### src/rtl/matrix_stream_loader_pkg.sv
// Shared definitions for the packed 5x5 matrix bus: element width, layout and loader states.
package matrix_stream_loader_pkg;

    localparam int ELEM_W = 9;
    localparam int DIM    = 5;
    localparam int MAT_W  = DIM * DIM * ELEM_W;
    localparam int IDX_W  = 3;

    typedef enum logic [1:0] {
        ST_IDLE = 2'd0,
        ST_LOAD = 2'd1,
        ST_DONE = 2'd2
    } state_t;

    // Bit offset of element (r,c) inside the packed word; operator modules use the same layout.
    function automatic int unsigned slot_offset(input int unsigned r, input int unsigned c);
        return (DIM * r + c) * ELEM_W;
    endfunction

    // Logical sizes 2..5 are the only ones the operators understand.
    function automatic logic size_legal(input logic [IDX_W-1:0] s);
        return (s >= 3'd2) && (s <= 3'd5);
    endfunction

endpackage

### src/rtl/matrix_index_counter.sv
// Row-major element index for an N x N matrix: column wraps at N-1 and carries into the row.
module matrix_index_counter
    import matrix_stream_loader_pkg::*;
(
    input  logic             clk,
    input  logic             rst_n,
    input  logic             clear,
    input  logic             advance,
    input  logic [IDX_W-1:0] n,
    output logic [IDX_W-1:0] row,
    output logic [IDX_W-1:0] col,
    output logic             last
);

    logic [IDX_W-1:0] n_m1;

    assign n_m1 = n - 3'd1;
    assign last = (row == n_m1) && (col == n_m1);

    // Step through the matrix one accepted element at a time.
    always_ff @(posedge clk) begin
        if (!rst_n) begin
            row <= '0;
            col <= '0;
        end else if (clear) begin
            row <= '0;
            col <= '0;
        end else if (advance) begin
            if (col == n_m1) begin
                col <= '0;
                row <= row + 3'd1;
            end else begin
                col <= col + 3'd1;
            end
        end
    end

endmodule

### src/rtl/matrix_stream_loader.sv
// Collects row-major elements from a valid/ready stream into the packed 225-bit matrix word.
module matrix_stream_loader
    import matrix_stream_loader_pkg::*;
(
    input  logic              clk,
    input  logic              rst_n,
    input  logic              start,
    input  logic [IDX_W-1:0]  size,
    input  logic              in_valid,
    input  logic [ELEM_W-1:0] in_data,
    output logic              in_ready,
    output logic [MAT_W-1:0]  matrix_out,
    output logic              matrix_valid,
    input  logic              out_ready,
    output logic              busy,
    output logic              err
);

    state_t            state_q;
    state_t            state_nx;
    logic [IDX_W-1:0]  n_q;
    logic [MAT_W-1:0]  matrix_q;
    logic              in_ready_q;
    logic              valid_q;
    logic              err_q;
    logic [IDX_W-1:0]  row;
    logic [IDX_W-1:0]  col;
    logic              last;
    logic              start_ok;
    logic              start_bad;
    logic              accept;

    assign start_ok  = (state_q == ST_IDLE) && start && size_legal(size);
    assign start_bad = (state_q == ST_IDLE) && start && !size_legal(size);
    assign accept    = in_valid && in_ready_q;

    matrix_index_counter u_index (
        .clk     (clk),
        .rst_n   (rst_n),
        .clear   (start_ok),
        .advance (accept),
        .n       (n_q),
        .row     (row),
        .col     (col),
        .last    (last)
    );

    // Next-state decode: IDLE -> LOAD on a legal start, LOAD -> DONE on the final element,
    // DONE -> IDLE once the consumer takes the matrix.
    always_comb begin
        state_nx = state_q;
        case (state_q)
            ST_IDLE: if (start_ok)         state_nx = ST_LOAD;
            ST_LOAD: if (accept && last)   state_nx = ST_DONE;
            ST_DONE: if (out_ready)        state_nx = ST_IDLE;
            default:                       state_nx = ST_IDLE;
        endcase
    end

    // State and handshake flags are registered from the next state so they switch on the same edge.
    always_ff @(posedge clk) begin
        if (!rst_n) begin
            state_q    <= ST_IDLE;
            in_ready_q <= 1'b0;
            valid_q    <= 1'b0;
            err_q      <= 1'b0;
            n_q        <= '0;
        end else begin
            state_q    <= state_nx;
            in_ready_q <= (state_nx == ST_LOAD);
            valid_q    <= (state_nx == ST_DONE);
            err_q      <= start_bad;
            if (start_ok) n_q <= size;
        end
    end

    // Matrix register: cleared on a legal start, one slot written per accept, raw data.
    always_ff @(posedge clk) begin
        if (!rst_n) begin
            matrix_q <= '0;
        end else if (start_ok) begin
            matrix_q <= '0;
        end else if (accept) begin
            for (int r = 0; r < DIM; r++) begin
                for (int c = 0; c < DIM; c++) begin
                    if ((row == IDX_W'(r)) && (col == IDX_W'(c)))
                        matrix_q[slot_offset(r, c) +: ELEM_W] <= in_data;
                end
            end
        end
    end

    assign in_ready     = in_ready_q;
    assign matrix_valid = valid_q;
    assign matrix_out   = matrix_q;
    assign err          = err_q;
    assign busy         = (state_q != ST_IDLE);

endmodule

### config.mk
export PLATFORM = asap7
export DESIGN_NAME = matrix_stream_loader
export DESIGN_NICKNAME = d
export VERILOG_FILES = /design/src/rtl/matrix_stream_loader_pkg.sv /design/src/rtl/matrix_index_counter.sv /design/src/rtl/matrix_stream_loader.sv
export SDC_FILE = /design/constraint.sdc
export NUM_CORES = 1
export LEC_CHECK = 0
export ABC_AREA = 1
export ABC_CLOCK_PERIOD_IN_PS = 445
export CORE_ASPECT_RATIO = 0.5
export CORE_MARGIN = 1
export CORE_UTILIZATION = 58
export CORNER = WC
export CTS_CLUSTER_SIZE = 20
export DETAILED_ROUTE_END_ITERATION = 8
export DONT_BUFFER_PORTS = 1
export PLACE_DENSITY_LB_ADDON = 0.05
export SKIP_LAST_GASP = 1
export SLEW_MARGIN = 10
export SYNTH_ARGS = -nofsm -noshare
export SYNTH_HDL_FRONTEND = slang
export SYNTH_HIERARCHICAL = 1
export SYNTH_MINIMUM_KEEP_SIZE = 0
export SYNTH_SLANG_ARGS = --single-unit
### constraint.sdc
# times in ps, capacitances in fF
create_clock -name clk -period 445 [get_ports clk]
set_clock_uncertainty 10 [all_clocks]
set_input_delay 66.75 -clock clk [delete_from_list [all_inputs] [get_ports clk]]
set_output_delay 66.75 -clock clk [all_outputs]
set_load 1 [all_outputs]
==> impl_results.md <==
- Sequential cell area: 69.1 um2
- Hold_sp: size[2]
- Drt pass-1 iters: 4
- Number of global-route vias before repair: 10800
- Ratio of cells with drive above 1 in the final layout: 0.132
- Hold Path Class: input pin to register
- Row count: 47
- Drc violations: 0
- F_max: 2320 MHz
- Drt total wl: 4220 um
- Clk slew on worst S/H paths: 22 ps
- CTS Buf Count: 15
- Yosys warns: 33
- RSZ-0062 raised after global routing: true
- M2 Resource Use GR: 0.282
- Gp weighted congestion: 0.563
- PortBufs: 0
- Overflow after GRT: 0
- GR Util M4: 0.0417
- FILL cells: 1719
- Setup tns final: 0 ps
- Cell count of the worst hold path: 3
- Fin crit share: 0.968
- Post-Syn Area per Cell: 0.136 um2
- PwrDens: 4640 nW/um2
- Max cap viols: 0
- CTS tree: done
- Nets@finish: 1428
- Req. time, crit path: 537 ps
- Synth cell types: 32
- Yosys reg bits: 237
- Crit start category: register
- Main synth FF type: DFFHQNx1
- Syn Nets: 1431
- H-Tree Depth: 1
- Bufs on Longest Clock Path: 3
- Async S/R FF share, synth: 0
- Via density per instance: 8.02
- Mapped Cells: 1414
- Die X: 27.7 um
- Top Usage Layer GRT: M2
- Hold_ws: 3.89 ps
- Yosys top cell by area: DFFHQNx1
- LEAKAGE: 2180 nW
- CTS root buf: BUFx8
- Area contributors post-synth: DFFHQNx1, NAND3x1, OAI21x1, AOI21x1, INVx1
- Critical Path AT: 523 ps
- CP endpoint kind: register
- Setup ws final: 14.1 ps
- Post-synth top cells: INVx1, DFFHQNx1, OAI21x1
- Core Region: 325 um2
- Worst R2R Path Depth: 7
- ANT cells: 0
- Placed Area: 191 um2
- Die height: 14.9 um
- Worst slew margin: 0.491
- R2r startpoint: u_index/col[2]
- Critical path class: register to register
- Most common cell in the netlist: INVx1
- Layout Area Growth over Synthesis: 3.61%
- Latest clock arrival within the worst-skew pair: 118 ps
- Netlist area before placement: 192 um2
- Post-synthesis sequential area ratio: 0.361
- Starting density of the core: 0.589
- Final instance area: 199 um2
- Final setup vio count: 0
- Setup WS pre-CTS: -9.90 ps
- First-pass GRT wire length: 6350 um
- Final Slew Violations: 0
- M3 Usage GRT: 0.247
- Multi-input logic area: 98.3 um2
- Clock Sinks: 237
- Die area: 412 um2
- # IOs: 246
- Drt wl/cell: 2.76 um
- Worst slew pin tran: 163 ps
- Post-synth top area share: 0.361
- Final Hold Fails: 0
- Vias: 12300
- Tmin final: 431 ps
- Worst VDD drop: 2330 uV
- CP Max Fanout: 25
- 1st-iter DRT viols: 207
- Worst Setup SP: u_index/col[2]
- Largest net degree at the start of global routing: 37
- Antenna Nets Post-Route: 0
- DP HPWL: 2910 um
- Status: finished, final reports clean
- Total Routing Usage GR: 0.122
## sequential cells by signal, indices dropped and copies added, names as in the netlist
signal,cells
matrix_out,225
n_q,3
u_index/col,3
u_index/row,3
state_q,2
err,1
## stage by stage
step           cells  power (W)   util
5_1_grt         1529   0.000940  0.610
3_3_place_gp    1484   0.000581  0.587
4_1_cts         1527   0.000922  0.609
3_5_place_dp    1484   0.000582  0.587
6_report        1529   0.000921  0.610
2_1_floorplan   1414   0.000593      -
## cells by family after synthesis
kind of cell | after synthesis | synth area share
AOI/OAI and AO/OA | 463 | 0.282
buffers and inverters | 397 | 0.127
and+or+nand+nor | 307 | 0.222
DFF | 237 | 0.361
xor gates and xnor gates | 10 | 0.00844
## routing by layer
metal / routed length [um] / vias up
M1: - / 4513
M2: 1570 / 6833
M3: 2060 / 707
M4: 426 / 216
M5: 167 / 0
M6: 0 / 0
M7: 0 / -
## area by class of cell
cell class / count / share of cell area
clock buffers: 17 / 0.0230
flip-flops and latches: 237 / 0.348
multi-input cells: 780 / 0.495
repair buffers: 113 / 0.0562
inverters: 264 / 0.0604
well taps: 118 / 0.0173
## report_power, final
part           internal, W  switching [W]  total [W]
Clock             0.000167       0.000166   0.000333
Sequential        0.000501     0.00000131   0.000503
Combinational    0.0000200      0.0000633  0.0000847
Total             0.000688       0.000231   0.000921
## worst max-delay path: stages (launching register included)
cell and delay (ps):
DFFHQNx1 88, INVx2 46, NOR2x1 40, NAND2x1 41
NOR2x2 37, BUFx5 77, NAND3x1 41, AOI21x1 22
## final timing paths
| check | endpoint | slack, ps |
|---|---|---|
| min | err | 4 |
| min reg2reg | matrix_out[184] | 89 |
| max | matrix_out[101] | 14 |
| max reg2reg | matrix_out[101] | 14 |
## repair_timing
action | CTS | global route
setup buffers | 1 | 1
hold buffers | 25 | 1
gates cloned | 0 | 0
hold endpoints to repair | 237 | 1
pin swaps | 1 | 0
setup endpoints to repair | 46 | 109
## cell usage in the layout, fill, tap and decap left out, drive strengths merged
master  count
AND2       10
AND3       10
AO21        1
AOI21     226
BUF       130
DFFHQN    237
INV       264
NAND2      49
NAND3     198
NOR2       32
NOR3        4
OAI21     234
OAI22       2
OR2         2
OR3         2
XNOR2       4
XOR2        6
No activity file was read; power rests on OpenSTA's default activity.
